==> src/rtl/edge_reg_pkg.sv <==
// Shared types and helpers for the edge-sampled register family.
package edge_reg_pkg;

  typedef enum logic [1:0] {
    EDGE_RISE,
    EDGE_FALL,
    EDGE_BOTH
  } edge_mode_t;

  typedef enum logic {
    FILL,
    RUN
  } fill_state_t;

  // Pipeline index holding the d/en sample that pairs with a detected edge.
  function automatic int unsigned tap_index(input int unsigned stages,
                                            input int unsigned data_tap);
    return stages - 1 + data_tap;
  endfunction

endpackage

==> src/rtl/edge_sampled_reg_if.sv <==
// Data/control bundle of an edge-sampled register: emulated clock, data in, registered outputs.
interface edge_sampled_reg_if #(
  parameter int unsigned WIDTH = 8
) ();

  logic             clk;
  logic [WIDTH-1:0] d;
  logic             en;
  logic [WIDTH-1:0] q;
  logic [WIDTH-1:0] qL;
  logic             strobe;
  logic             armed;

  modport master (
    output clk, d, en,
    input  q, qL, strobe, armed
  );

  modport slave (
    input  clk, d, en,
    output q, qL, strobe, armed
  );

endinterface

==> src/rtl/edge_sync_shift.sv <==
// Synchroniser/history shift register for a clock sampled as data; flags rise and fall
// once the new level has reached the last-but-one stage.
module edge_sync_shift #(
  parameter int unsigned STAGES = 2
) (
  input  logic clk,
  input  logic rst_n,
  input  logic din,
  output logic rise_c,
  output logic fall_c
);

  logic [STAGES:0] h_q;
  logic [STAGES:0] h_d;

  always_comb begin
    h_d = {h_q[STAGES-1:0], din};
  end

  always_ff @(posedge clk or negedge rst_n) begin
    if (!rst_n) begin
      h_q <= '0;
    end else begin
      h_q <= h_d;
    end
  end

  assign rise_c = h_q[STAGES-1] & ~h_q[STAGES];
  assign fall_c = ~h_q[STAGES-1] & h_q[STAGES];

endmodule

==> src/rtl/edge_sampled_reg.sv <==
// WIDTH-bit register in the MasterClock domain that loads d on selected edges of an
// emulated clock, with d/en delayed to line up with the synchronised edge.
module edge_sampled_reg
  import edge_reg_pkg::*;
#(
  parameter int unsigned      WIDTH       = 8,
  parameter logic [WIDTH-1:0] RESET_VALUE = '0,
  parameter edge_mode_t       EDGE_MODE   = EDGE_RISE,
  parameter int unsigned      SYNC_STAGES = 2,
  parameter int unsigned      DATA_TAP    = 1
) (
  input  logic                MasterClock,
  input  logic                rL,
  edge_sampled_reg_if.slave   bus
);

  localparam int unsigned TAP   = tap_index(SYNC_STAGES, DATA_TAP);
  localparam int unsigned CNT_W = $clog2(SYNC_STAGES + 2);

  localparam logic [0:0] ST_FILL = 1'(FILL);
  localparam logic [0:0] ST_RUN  = 1'(RUN);

  // Stages beyond the tap are never observed, so the pipelines stop there.
  logic [TAP:0][WIDTH-1:0] dp_q, dp_d;
  logic [TAP:0]            ep_q, ep_d;

  logic [0:0]       state_q, state_d;
  logic [CNT_W-1:0] cnt_q, cnt_d;
  logic             armed_q, armed_d;
  logic [WIDTH-1:0] q_q, q_d;
  logic [WIDTH-1:0] ql_q, ql_d;
  logic             strobe_q, strobe_d;

  logic rise_c;
  logic fall_c;
  logic fire_c;

  edge_sync_shift #(
    .STAGES (SYNC_STAGES)
  ) u_sync (
    .clk    (MasterClock),
    .rst_n  (rL),
    .din    (bus.clk),
    .rise_c (rise_c),
    .fall_c (fall_c)
  );

  always_comb begin
    case (EDGE_MODE)
      EDGE_FALL: fire_c = fall_c;
      EDGE_BOTH: fire_c = rise_c | fall_c;
      default:   fire_c = rise_c;
    endcase
  end

  // Next-state: pipelines, fill sequencing and the output load.
  always_comb begin
    dp_d     = {dp_q[TAP-1:0], bus.d};
    ep_d     = {ep_q[TAP-1:0], bus.en};
    state_d  = state_q;
    cnt_d    = cnt_q;
    armed_d  = armed_q;
    q_d      = q_q;
    strobe_d = 1'b0;

    case (state_q)
      ST_FILL: begin
        cnt_d = cnt_q + CNT_W'(1);
        if (cnt_q == CNT_W'(SYNC_STAGES)) begin
          state_d = ST_RUN;
          armed_d = 1'b1;
        end
      end
      ST_RUN: begin
        if (fire_c && ep_q[TAP]) begin
          q_d      = dp_q[TAP];
          strobe_d = 1'b1;
        end
      end
      default: begin
        state_d = ST_FILL;
      end
    endcase

    ql_d = ~q_d;
  end

  always_ff @(posedge MasterClock or negedge rL) begin
    if (!rL) begin
      dp_q     <= '0;
      ep_q     <= '0;
      state_q  <= ST_FILL;
      cnt_q    <= '0;
      armed_q  <= 1'b0;
      q_q      <= RESET_VALUE;
      ql_q     <= ~RESET_VALUE;
      strobe_q <= 1'b0;
    end else begin
      dp_q     <= dp_d;
      ep_q     <= ep_d;
      state_q  <= state_d;
      cnt_q    <= cnt_d;
      armed_q  <= armed_d;
      q_q      <= q_d;
      ql_q     <= ql_d;
      strobe_q <= strobe_d;
    end
  end

  assign bus.q      = q_q;
  assign bus.qL     = ql_q;
  assign bus.strobe = strobe_q;
  assign bus.armed  = armed_q;

endmodule
==> src/flat_wrapper.sv <==
// flat-port wrapper written by rule: the top's interface ports become plain ports
module edge_sampled_reg_flat import edge_reg_pkg::*;
#(
  parameter int unsigned      WIDTH       = 8,
  parameter logic [WIDTH-1:0] RESET_VALUE = '0,
  parameter edge_mode_t       EDGE_MODE   = EDGE_RISE,
  parameter int unsigned      SYNC_STAGES = 2,
  parameter int unsigned      DATA_TAP    = 1
)
  (MasterClock, rL, bus_clk, bus_d, bus_en, bus_q, bus_qL, bus_strobe, bus_armed);
  edge_sampled_reg_if #(.WIDTH(WIDTH)) bus_i ();
  input  logic MasterClock;
  input  logic rL;
  input wire logic [$bits(bus_i.clk)-1:0] bus_clk;
  input wire logic [$bits(bus_i.d)-1:0] bus_d;
  input wire logic [$bits(bus_i.en)-1:0] bus_en;
  output wire logic [$bits(bus_i.q)-1:0] bus_q;
  output wire logic [$bits(bus_i.qL)-1:0] bus_qL;
  output wire logic [$bits(bus_i.strobe)-1:0] bus_strobe;
  output wire logic [$bits(bus_i.armed)-1:0] bus_armed;
  assign bus_i.clk = bus_clk;
  assign bus_i.d = bus_d;
  assign bus_i.en = bus_en;
  assign bus_q = bus_i.q;
  assign bus_qL = bus_i.qL;
  assign bus_strobe = bus_i.strobe;
  assign bus_armed = bus_i.armed;
  edge_sampled_reg #(.WIDTH(WIDTH), .RESET_VALUE(RESET_VALUE), .EDGE_MODE(EDGE_MODE), .SYNC_STAGES(SYNC_STAGES), .DATA_TAP(DATA_TAP)) u_core (.MasterClock(MasterClock), .rL(rL), .bus(bus_i));
endmodule
==> config.mk <==
export PLATFORM = ihp-sg13g2
export DESIGN_NAME = edge_sampled_reg_flat
export DESIGN_NICKNAME = d
export VERILOG_FILES = /design/src/rtl/edge_reg_pkg.sv /design/src/rtl/edge_sampled_reg_if.sv /design/src/rtl/edge_sync_shift.sv /design/src/rtl/edge_sampled_reg.sv /design/src/flat_wrapper.sv
export SDC_FILE = /design/constraint.sdc
export NUM_CORES = 1
export LEC_CHECK = 0
export CAP_MARGIN = 5
export CORE_UTILIZATION = 50
export DETAILED_ROUTE_END_ITERATION = 10
export DONT_BUFFER_PORTS = 1
export GPL_TIMING_DRIVEN = 0
export PLACE_DENSITY = 0.67
export SLEW_MARGIN = 10
export SYNTH_ARGS = -nofsm -noshare
export SYNTH_HDL_FRONTEND = slang
export SYNTH_HIERARCHICAL = 1
export SYNTH_SLANG_ARGS = --single-unit
==> constraint.sdc <==
create_clock -name MasterClock -period 1.4 [get_ports MasterClock]
set_clock_uncertainty 0.15 [all_clocks]
set_input_delay 0.28 -clock MasterClock [delete_from_list [all_inputs] [get_ports MasterClock]]
set_output_delay 0.28 -clock MasterClock [all_outputs]
set_load 0.02 [all_outputs]
==> summary by stage, run 1 <==
Worst setup path
In this design, the largest share of critical-path delay is due to buffers and inverters. The required time of the critical path is approximately 1.4 ns. Along the worst path, the maximum fanout reaches 8.

The critical path contains buffers and inverters numbering 3 combined. For this run, the slowest stage of the critical path takes 0.18 ns. Walking the worst path, the cells encountered are nor2b_1, nand3_1, buf_4, buf_8, buf_1, mux2_1. The critical path runs through a total of 6 cells. STA classifies the critical path startpoint as a flop.

The kind of critical path is flop to flop. At the worst endpoint, the arrival time is between 1 and 1.5 ns. On the critical path, the stage with the largest delay is an instance of dfrbpq_1.

STA classifies the critical path endpoint as a flop. The depth of the worst register-to-register path is 6.

Global routing
The number of antenna violations at the first check in global routing is 0. The number of global-route vias before repair was just over 700. The global-route wire length before repair is roughly 4900 um. The pin count of the biggest net entering global routing is 52. For this run the aggregate overflow at the end of global routing stands at 0. Across every metal layer, demand over resource in global routing totals 0.0383.

Timing
The relative slew slack is 0.860. The number of max-fanout violations in the final report is 1. The slew at the pin with the worst max-slew slack is 0.350 ns. Setup repair after global routing left no endpoint under its margin. The number of hold violations in the final report came to 0. The achievable frequency is 0.839 GHz. Dividing the final minimum period by the clock period gives 0.851. The final max-slew violation count is 0.

Setup slack closes at ~0.21 ns. In the final timing run, aggregate negative setup slack is 0 ns. The shortest clock period the worst path allows after layout is 1.19 ns.

The final-report setup violation count is 0.

Die
The area of the core region is a little under 0.006 sq mm. The number of core rows is 20. The total number of tap cells is 0.

Measured along the y axis, the die boundary spans ~110 um. The chip width is 112 um. The I/O pin total is 30. The die covers roughly 0.013 sq mm. The initial utilization of the core area, before any placement, comes to 0.514.

Power
The part of the total power dissipated in combinational logic is 0.044. The switching power as a share of total power is 0.144. VDD sags by at most 3.73 mV. The completed layout was analyzed and its total power is ~2.8 mW. In this run the static leakage power is 177 nW. The share of total power dissipated in the clock network is 0.191. The ratio of total power to cell area is around 840 mW/mm^2. In this run the power spent charging and discharging nets is between 0.4 and 0.5 mW. The internal power summed over all cells is 2.38 mW. The sequential fraction of design power is 0.765.

Detailed routing
The via total after detailed routing is roughly 660. The wire length per cell is 26.3 um. The detail route stage leaves a number of antenna-violating nets equal to 0.

The via count normalized by instance count is ~6. For this run, the detailed router's first-pass iteration total came to 4. The detailed-route wire length is 2970 um.

For this run, design rule violations remaining after detail routing come to 0. The detailed router finished its first iteration with 22 violations.

Yosys
Synthesis produced a netlist with a net count of a little under 100. The post-synthesis average cell area is 34.1 sq um. The synthesized netlist occupies a cell area of 0.00296 sq mm.

The Yosys warning count is 5. The number of instances in the synthesized netlist is 87.

Status
The final reports fail on max-fanout violations. The run finished, with violations left.

Clock tree
Gates resized during post-CTS repair numbered 0. The TritonCTS sink count is 51. The hold-fix buffer count after cts is 10. The TritonCTS clock tree is built. CTS placed an instance of buf_4 at the clock tree root. After clock tree synthesis, the clock-pin slew on the worst setup and hold paths is 0.05 ns. The clock network latency to the later pin of the worst-skew pair is ~0.23 ns. The number of buffers inserted by post-CTS setup repair is 0. The H-tree was split into 3 levels. The maximum clock insertion buffer count is 2.

The total CTS buffers is 9.

Placed design
Before CTS, the worst setup slack after placement is about 0.21 ns. The post-placement cell count is between 80 and 90. Detailed placement ended at an HPWL of approximately 1900 um. The number of buffers added on ports is 0. The global placement routability congestion is between 0.4 and 0.5.

Layout
Leaving out fill and tap cells, the most frequent cell in the layout is dfrbpq_1. The finished layout holds between 100 and 150 standard cells, fillers aside. The share of cells above drive strength 1 is 0.0973. In the layout the commonest cells are 51 x dfrbpq_1, 16 x mux2_1, 15 x inv_1. For this run, the post-layout net count is about 120.

The antenna diode count is 0. The core occupancy in the finished layout is 0.574. The signed area change from the synthesized netlist to the final layout is 11.6%.

Flow run
The number of violations of the max-capacitance limit is 0.

Hold path
The type of the worst min-delay path is input pin to async pin.
[worst paths after layout]
path                                      start                to  slack [ns]
max                        u_core/u_sync/h_q[1]  u_core/bus.qL[3]        0.21
min                                          rL   u_core/dp_q[17]       0.004
max reg2reg                u_core/u_sync/h_q[1]  u_core/bus.qL[3]        0.21
min reg2reg                     u_core/dp_d[17]   u_core/dp_q[17]        0.04
max in group asynchronous                    rL   u_core/dp_d[11]        0.38
min in group MasterClock        u_core/dp_d[17]   u_core/dp_q[17]        0.04
[stage by stage]
stage | instance area (sq um) | hold slack (ns)
after detailed placement | 2970 | 0.0342
after global routing | 3310 | 0.00434
after floorplan | 2960 | 0.0336
after CTS | 3290 | 0.00789
after global placement | 2960 | 0.0343
final | 3310 | 0.00408
[layer usage]
metal	GRT usage	up-vias	wire length, um
Metal2	0.100	291	1690
Metal5	0	-	0
Metal3	0.0583	0	1280
Metal1	-	373	-
Metal4	0	0	0
[cell type report]
class | count | area [sq um]
sequential | 51 | 2500
fill | 289 | 2460
multi-input combinational | 24 | 374
timing repair buffer | 12 | 187
clock buffer | 9 | 131
inverter | 10 | 54.4
buffer | 2 | 38.1
clock inverter | 5 | 27.2
[worst reg2reg max path, stage by stage, from the launching register on]
cell and delay (ns):
dfrbpq_1 0.18, nor2b_1 0.09, nand3_1 0.08, buf_4 0.13
buf_8 0.09, buf_1 0.17, mux2_1 0.18
[state kept, by name (all words and copies together), names as in the netlist]
name and cells:
u_core/bus.armed 1, u_core/bus.q 8, u_core/bus.qL 8, u_core/bus.strobe 1, u_core/cnt_q 2, u_core/dp_d 16
u_core/dp_q 8, u_core/ep_q 3, u_core/state_q 1, u_core/u_sync/h_q 3
[power by group through the flow]
stage	Combinational (mW)	Sequential (mW)	Clock [mW]
detailed placement	0.103	2.15	0
CTS	0.120	2.13	0.546
finish	0.122	2.13	0.529
floorplan	0.0890	2.13	0
global route	0.135	2.14	0.604
global placement	0.0990	2.15	0
(Power assumes the default switching activity.)
==> inputs of run 2 (changes only) <==
Clock period 1.4 ns to 1.5 ns, I/O delays scaled along.
==> run 2 against run 1 <==
Net effect:
- the run now ends clean
- hold slack better by 0.019 ns
- core utilization fell by 0.28 points
- register-to-register slack better by 0.10 ns
- highest routed layer unchanged
- flip-flop and latch count unchanged
- sequential share of layout area up 0.37 points
- critical endpoint unchanged
- routed wire length decreased by 1.6%
- worst setup slack gained 0.10 ns
==> summary by stage, run 2 (synthesized netlist as in run 1, its figures left out) <==
Timing
The minimum hold slack came to 0.0231 ns (was 0.00408 ns). The final max-slew violation count came to 0 (unchanged). The shortest clock period the worst path allows after layout is 1.19 ns (about the same). The final-report setup violation count is 0 (unchanged). The summed negative setup slack over all endpoints is 0 ns (unchanged).

The number of hold violations in the final report is 0 (unchanged). The relative slew slack is 0.912 (was 0.860). RSZ-0062 raised after global routing: no (unchanged). The number of max-fanout violations in the final report came to 0 (was 1). The slew at the pin with the worst max-slew slack is 0.221 ns (was 0.350 ns). The achievable frequency is 0.842 GHz (was 0.839 GHz). The portion of the clock cycle consumed by the worst path in the final layout came to 0.792 (was 0.851).

Global routing
The total congestion overflow after global routing is 0 (unchanged). The number of global-route vias before repair is 725 (unchanged). The number of antenna violations at the first check in global routing was 0 (unchanged).

The global-route wire length before repair is 4890 um (unchanged). The pin count of the biggest net entering global routing was 52 (unchanged). The global-route usage over all layers was 0.0383 (unchanged).

Layout
Most frequent cells in the layout: 51 x dfrbpq_1, 16 x mux2_1, 15 x inv_1 (unchanged). The core occupancy in the finished layout came to 0.571 (was 0.574). The number of nets at the end of the flow is 121 (was 122). The share of cells above drive strength 1 is 0.0982 (was 0.0973).

The antenna diode count was 0 (unchanged). The most common cell after layout, fill and taps aside is dfrbpq_1 (unchanged). The total non-filler cell area in the finished layout is 0.00329 sq mm (was 0.00331 sq mm).

The signed area change from the synthesized netlist to the final layout is 11.1% (was 11.6%). The number of flip-flops under the largest register name is 16 (unchanged).

Worst setup path
The capturing instance or port of the critical path is u_core/bus.qL[3] (unchanged). The start of the worst register-to-register path is u_core/u_sync/h_q[1] (unchanged). The endpoint arrival time on the critical path came to 1.15 ns (about the same). The required time of the critical path came to 1.46 ns (was 1.36 ns). The worst setup path startpoint is u_core/u_sync/h_q[1] (unchanged). The kind of critical path was flop to flop (unchanged). The maximum fanout encountered on the critical timing path was 8 (unchanged). The reg-to-reg critical path endpoint is u_core/bus.qL[3] (unchanged). The depth of the worst register-to-register path is 6 (unchanged). The kind of start point of the critical path was a flop (unchanged). The type of element capturing the critical path is a flop (unchanged). The internal reg-to-reg setup slack is 0.31 ns (was 0.21 ns).

Placed design
The number of buffers added on ports is 0 (unchanged). The global placement routability congestion was 0.488 (unchanged). The detailed placer's ending HPWL is 1880 um (unchanged). The cell area reported after detailed placement is 0.00297 sq mm (unchanged).

Flow run
The number of violations of the max-capacitance limit is 0 (unchanged).

Clock tree
The TritonCTS sink count was 51 (unchanged). The clock tree root buffer cell is buf_4 (unchanged). The count of instances resized after the clock tree is built is 0 (unchanged). The maximum clock insertion buffer count is 2 (unchanged). The clock network latency to the later pin of the worst-skew pair is 0.22 ns (was 0.23 ns). The total number of H-tree levels is 3 (unchanged). The total CTS buffers is 9 (unchanged). The TritonCTS clock tree is built (unchanged).

The clock-pin slew of the registers on the worst-case setup and hold paths is 0.04 ns (was 0.05 ns).

Detailed routing
The via total after detailed routing is 657 (was 664). The number of DRC markers in iteration 0 is 19 (was 22). The via count normalized by instance count is 5.87 (was 5.88). The DRC violation count after routing is 0 (unchanged).

The detailed-route wire length came to 2920 um (was 2970 um). The number of search-and-repair iterations in the first detailed-routing pass is 4 (unchanged). The wire length per cell is 26.1 um (was 26.3 um). The final antenna-violating net count came to 0 (unchanged).

Power
The sequential fraction of design power is 0.768 (was 0.765). The switching power total is 0.366 mW (was 0.400 mW). The portion of total power attributed to the clock network is 0.190 (was 0.191).

The part of the total power dissipated in combinational logic was 0.042 (was 0.044). The worst voltage drop across the vdd grid is 3.47 mV (was 3.73 mV). The internal power summed over all cells is 2.22 mW (was 2.38 mW).

The ratio of total power to cell area was 785 mW/mm^2 (was 839 mW/mm^2). The switching power as a share of total power is 0.142 (was 0.144). The leakage power summed over all cells is 178 nW (was 177 nW).

Hold path
The type of the worst min-delay path is input pin to async pin (unchanged).

Die
The total number of tap cells is 0 (unchanged). The I/O pin total is 30 (unchanged). The area of the core region was 0.00577 sq mm (unchanged). The starting utilization of the core area is 0.514 (unchanged). The die span in y is 112 um (unchanged). The chip width is 112 um (unchanged). The area enclosed by the die boundary is 0.0125 sq mm (unchanged).

The number of core rows came to 20 (unchanged).

Status
Status: completed (was finished with violations).
-- run 2: changes by cell type in the layout (fill, tap and decap cells not counted), sizes merged --
cell,delta
dlygate4sd3,-1
-- run 2: cell type report --
type | count | area [sq um]
multi-input combinational | 24 | 374
inverter | 10 | 54.4
buffer | 2 | 38.1
fill | 290 | 2480
clock buffer | 9 | 131
sequential | 51 | 2500
clock inverter | 5 | 27.2
timing repair buffer | 11 | 171
-- run 2: what timing repair did --
item                                   in CTS  in global routing
setup buffers                               0                  0
setup endpoints to repair                   0                  0
endpoints found under the hold margin      10                  0
hold buffers                               10                  0
-- run 2: critical path, cell delays in order (launching register included) --
cell,delay (ns)
dfrbpq_1,0.18
nor2b_1,0.09
nand3_1,0.08
buf_4,0.13
buf_8,0.09
buf_1,0.17
mux2_1,0.18
-- run 2: metal layers --
metal   vias up  global-route usage  wire length (um)
Metal4        0                   0                 0
Metal1      371                   -                 -
Metal5        -                   0                 0
Metal2      286               0.100              1690
Metal3        0              0.0583              1230
-- run 2: through the flow --
stage | std cells | worst slack (ns) | total power [mW]
2_1_floorplan | 87 | 0.579 | 2.08
3_3_place_gp | 87 | 0.534 | 2.10
3_5_place_dp | 88 | 0.315 | 2.10
4_1_cts | 112 | 0.298 | 2.61
5_1_grt | 112 | 0.234 | 2.68
6_report | 112 | 0.312 | 2.58
-- run 2: worst min path at each step --
stage          slack (ns)  depth (start not counted)               to
6_report             0.02                          0   u_core/ep_q[0]
5_1_grt             0.001                          0   u_core/ep_q[0]
4_1_cts              0.03                          0   u_core/dp_d[8]
3_5_place_dp         0.03                          0  u_core/dp_d[19]
3_3_place_gp         0.03                          0  u_core/dp_d[19]
2_1_floorplan        0.03                          0  u_core/dp_d[16]
-- run 2: power by group through the flow --
stage / Combinational [mW] / Clock [mW] / Sequential [mW]
6_report: 0.109 / 0.491 / 1.98
5_1_grt: 0.120 / 0.564 / 1.99
3_3_place_gp: 0.0924 / 0 / 2.01
3_5_place_dp: 0.0963 / 0 / 2.01
4_1_cts: 0.112 / 0.510 / 1.99
2_1_floorplan: 0.0831 / 0 / 1.99
==> inputs of run 3 (changes only) <==
Settings changed: ABC_AREA from default to 1.
Clock period 1.5 ns to 1.22 ns, I/O delays scaled along.
==> run 3 against run 2 <==
Net effect:
- the flow now finishes with violations (negative hold slack)
- flip-flop and latch count unchanged
- routed wire length grew 4.3%
- clock-buffer cell count unchanged
- area after synthesis down 1.2%
- clock power is 24% higher
- critical path depth up 1
- largest cell class unchanged
==> summary by stage, run 3 <==
Timing
The minimum hold slack is -0.0348 ns (was 0.0231 ns). The summed negative setup slack over all endpoints is 0 ns (unchanged). The number of hold violations in the final report is 51 (was 0). The portion of the clock cycle consumed by the worst path in the final layout is 0.800 (was 0.792). RSZ-0062 raised after global routing: no (unchanged). The relative slew slack is 0.946 (was 0.912). The slew at the pin with the worst max-slew slack was 0.135 ns (was 0.221 ns).

The final max-slew violation count was 0 (unchanged). The final-report setup violation count is 0 (unchanged). The number of max-fanout violations in the final report came to 0 (unchanged). The final setup slack of the worst path is 0.244 ns (was 0.312 ns). The achievable frequency came to 1.02 GHz (was 0.842 GHz). The shortest clock period the worst path allows after layout is 0.976 ns (was 1.19 ns).

Global routing
The global-route usage over all layers came to 0.0396 (was 0.0383). The number of antenna violations at the first check in global routing was 0 (unchanged). The global-route wire length before repair is 4900 um (was 4890 um). The pin count of the biggest net entering global routing came to 52 (unchanged). The total congestion overflow after global routing is 0 (unchanged). The number of global-route vias before repair is 737 (was 725).

Layout
The number of nets at the end of the flow was 141 (was 121). The number of flip-flops under the largest register name is 16 (unchanged). The core occupancy in the finished layout is 0.598 (was 0.571). The count of fill cells added during filler insertion is 264 (was 290).

The antenna diode count is 0 (unchanged). The non-filler instance count after layout is 132 (was 112). The signed area change from the synthesized netlist to the final layout is 11.2% (was 11.1%).

Most frequent cells in the layout: 51 x dfrbpq_1, 34 x nand2_1, 15 x inv_1 (was 51 x dfrbpq_1, 16 x mux2_1, 15 x inv_1). The most common cell after layout, fill and taps aside is dfrbpq_1 (unchanged). The share of cells above drive strength 1 is 0.114 (was 0.0982).

Clock tree
The maximum clock insertion buffer count is 2 (unchanged). The hold-fix buffer count after cts came to 10 (unchanged). The total CTS buffers is 9 (unchanged). The TritonCTS sink count is 51 (unchanged). The number of buffers inserted by post-CTS setup repair is 0 (unchanged). The clock-pin slew of the registers on the worst-case setup and hold paths was 0.05 ns (was 0.04 ns).

The count of instances resized after the clock tree is built is 0 (unchanged). The total number of H-tree levels is 3 (unchanged). The clock tree root buffer cell is buf_4 (unchanged).

The clock network latency to the later pin of the worst-skew pair is 0.23 ns (was 0.22 ns). The TritonCTS clock tree is built (unchanged).

Die
The die span in y was 112 um (about the same). The area enclosed by the die boundary is 0.0124 sq mm (was 0.0125 sq mm). The total number of tap cells is 0 (unchanged). The starting utilization of the core area is 0.538 (was 0.514). The I/O pin total came to 30 (unchanged). The number of core rows came to 19 (was 20).

The chip width is 112 um (about the same). The area of the core region was 0.00545 sq mm (was 0.00577 sq mm).

Detailed routing
The via count normalized by instance count is 5.34 (was 5.87). The number of search-and-repair iterations in the first detailed-routing pass was 4 (unchanged). The final antenna-violating net count is 0 (unchanged). The wire length per cell is 23.1 um (was 26.1 um). The number of DRC markers in iteration 0 came to 16 (was 19).

The detailed-route wire length is 3050 um (was 2920 um). The DRC violation count after routing is 0 (unchanged). The via total after detailed routing came to 705 (was 657).

Placed design
The global placement routability congestion is 0.498 (was 0.488). The post-placement cell count was 108 (was 88). The pre-CTS setup slack is 0.227 ns (was 0.315 ns). The detailed placer's ending HPWL is 1940 um (was 1880 um).

The number of buffers added on ports is 0 (unchanged).

Worst setup path
The type of element capturing the critical path was a flop (unchanged). The maximum fanout encountered on the critical timing path is 8 (unchanged). The start of the worst register-to-register path is u_core/u_sync/h_q[1] (unchanged). The endpoint arrival time on the critical path is 0.94 ns (was 1.15 ns). The required time of the critical path came to 1.18 ns (was 1.46 ns). The kind of critical path was flop to flop (unchanged).

The kind of start point of the critical path is a flop (unchanged). The worst setup path startpoint is u_core/u_sync/h_q[1] (unchanged).

Flow run
The number of violations of the max-capacitance limit is 0 (unchanged).

Hold path
The type of the worst min-delay path is input pin to async pin (unchanged).

Status
Status: finished with violations (was completed). The checks that failed: negative hold slack.

Power
The worst voltage drop across the vdd grid is 6.31 mV (was 3.47 mV). The leakage power summed over all cells is 158 nW (was 178 nW). The ratio of total power to cell area is 957 mW/mm^2 (was 785 mW/mm^2).

Yosys
The post-synthesis net count is 119 (was 99). The number of instances in the synthesized netlist is 107 (was 87). The Yosys warning count is 5 (unchanged).

The post-synthesis average cell area is 27.4 sq um (was 34.1 sq um). The post-synthesis instance area is 0.00293 sq mm (was 0.00296 sq mm).
-- run 3: changes by cell type in the layout (fill, tap and decap cells not counted), moves of 2 or more --
| cell | delta |
|---|---|
| mux2_1 | -16 |
| nand2_2 | +2 |
| nand2_1 | +34 |
| nand2b_1 | -2 |
-- run 3: worst paths after layout --
check,cells after the start,endpoint,slack [ns]
min in group MasterClock,0,u_core/ep_q[2],0.04
max in group asynchronous,0,u_core/bus.qL[1],0.93
hold reg to reg,0,u_core/ep_q[2],0.04
setup / recovery,7,u_core/bus.q[0],0.24
hold / removal,0,u_core/dp_d[18],-0.03
setup reg to reg,7,u_core/bus.q[0],0.24
-- run 3: per-layer routing --
metal	global-route usage	vias to the layer above	routed length [um]
Metal5	0	-	0
Metal2	0.0979	291	1640
Metal1	-	412	-
Metal3	0.0646	2	1410
Metal4	0	0	3
-- run 3: layout make-up --
type / instances / area (sq um) / share of cell area
inverters: 11 / 61.7 / 0.0189
flip-flops and latches: 51 / 2500 / 0.767
clock buffers: 9 / 131 / 0.0401
multi-input cells: 44 / 361 / 0.111
plain buffers: 1 / 9.07 / 0.00278
clock inverters: 5 / 27.2 / 0.00835
repair buffers: 11 / 171 / 0.0523
-- run 3: power breakdown --
group          internal (mW)  switching [mW]
Clock                  0.283           0.324
Combinational         0.0427          0.0607
Sequential              2.35          0.0535
Total                   2.68           0.438
-- run 3: worst max-delay path, stage by stage (launching register included) --
cell	delay, ns
dfrbpq_1	0.19
inv_2	0.03
nor2_2	0.06
nand2_2	0.06
nor2b_2	0.07
buf_1	0.16
nand2_1	0.10
nand2_1	0.04
-- run 3: stage by stage --
| step | power (mW) | instance area [sq um] |
|---|---|---|
| 5_1_grt | 3.23 | 3260 |
| 2_1_floorplan | 2.50 | 2930 |
| 3_5_place_dp | 2.52 | 2940 |
| 6_report | 3.12 | 3260 |
| 4_1_cts | 3.15 | 3260 |
| 3_3_place_gp | 2.52 | 2930 |
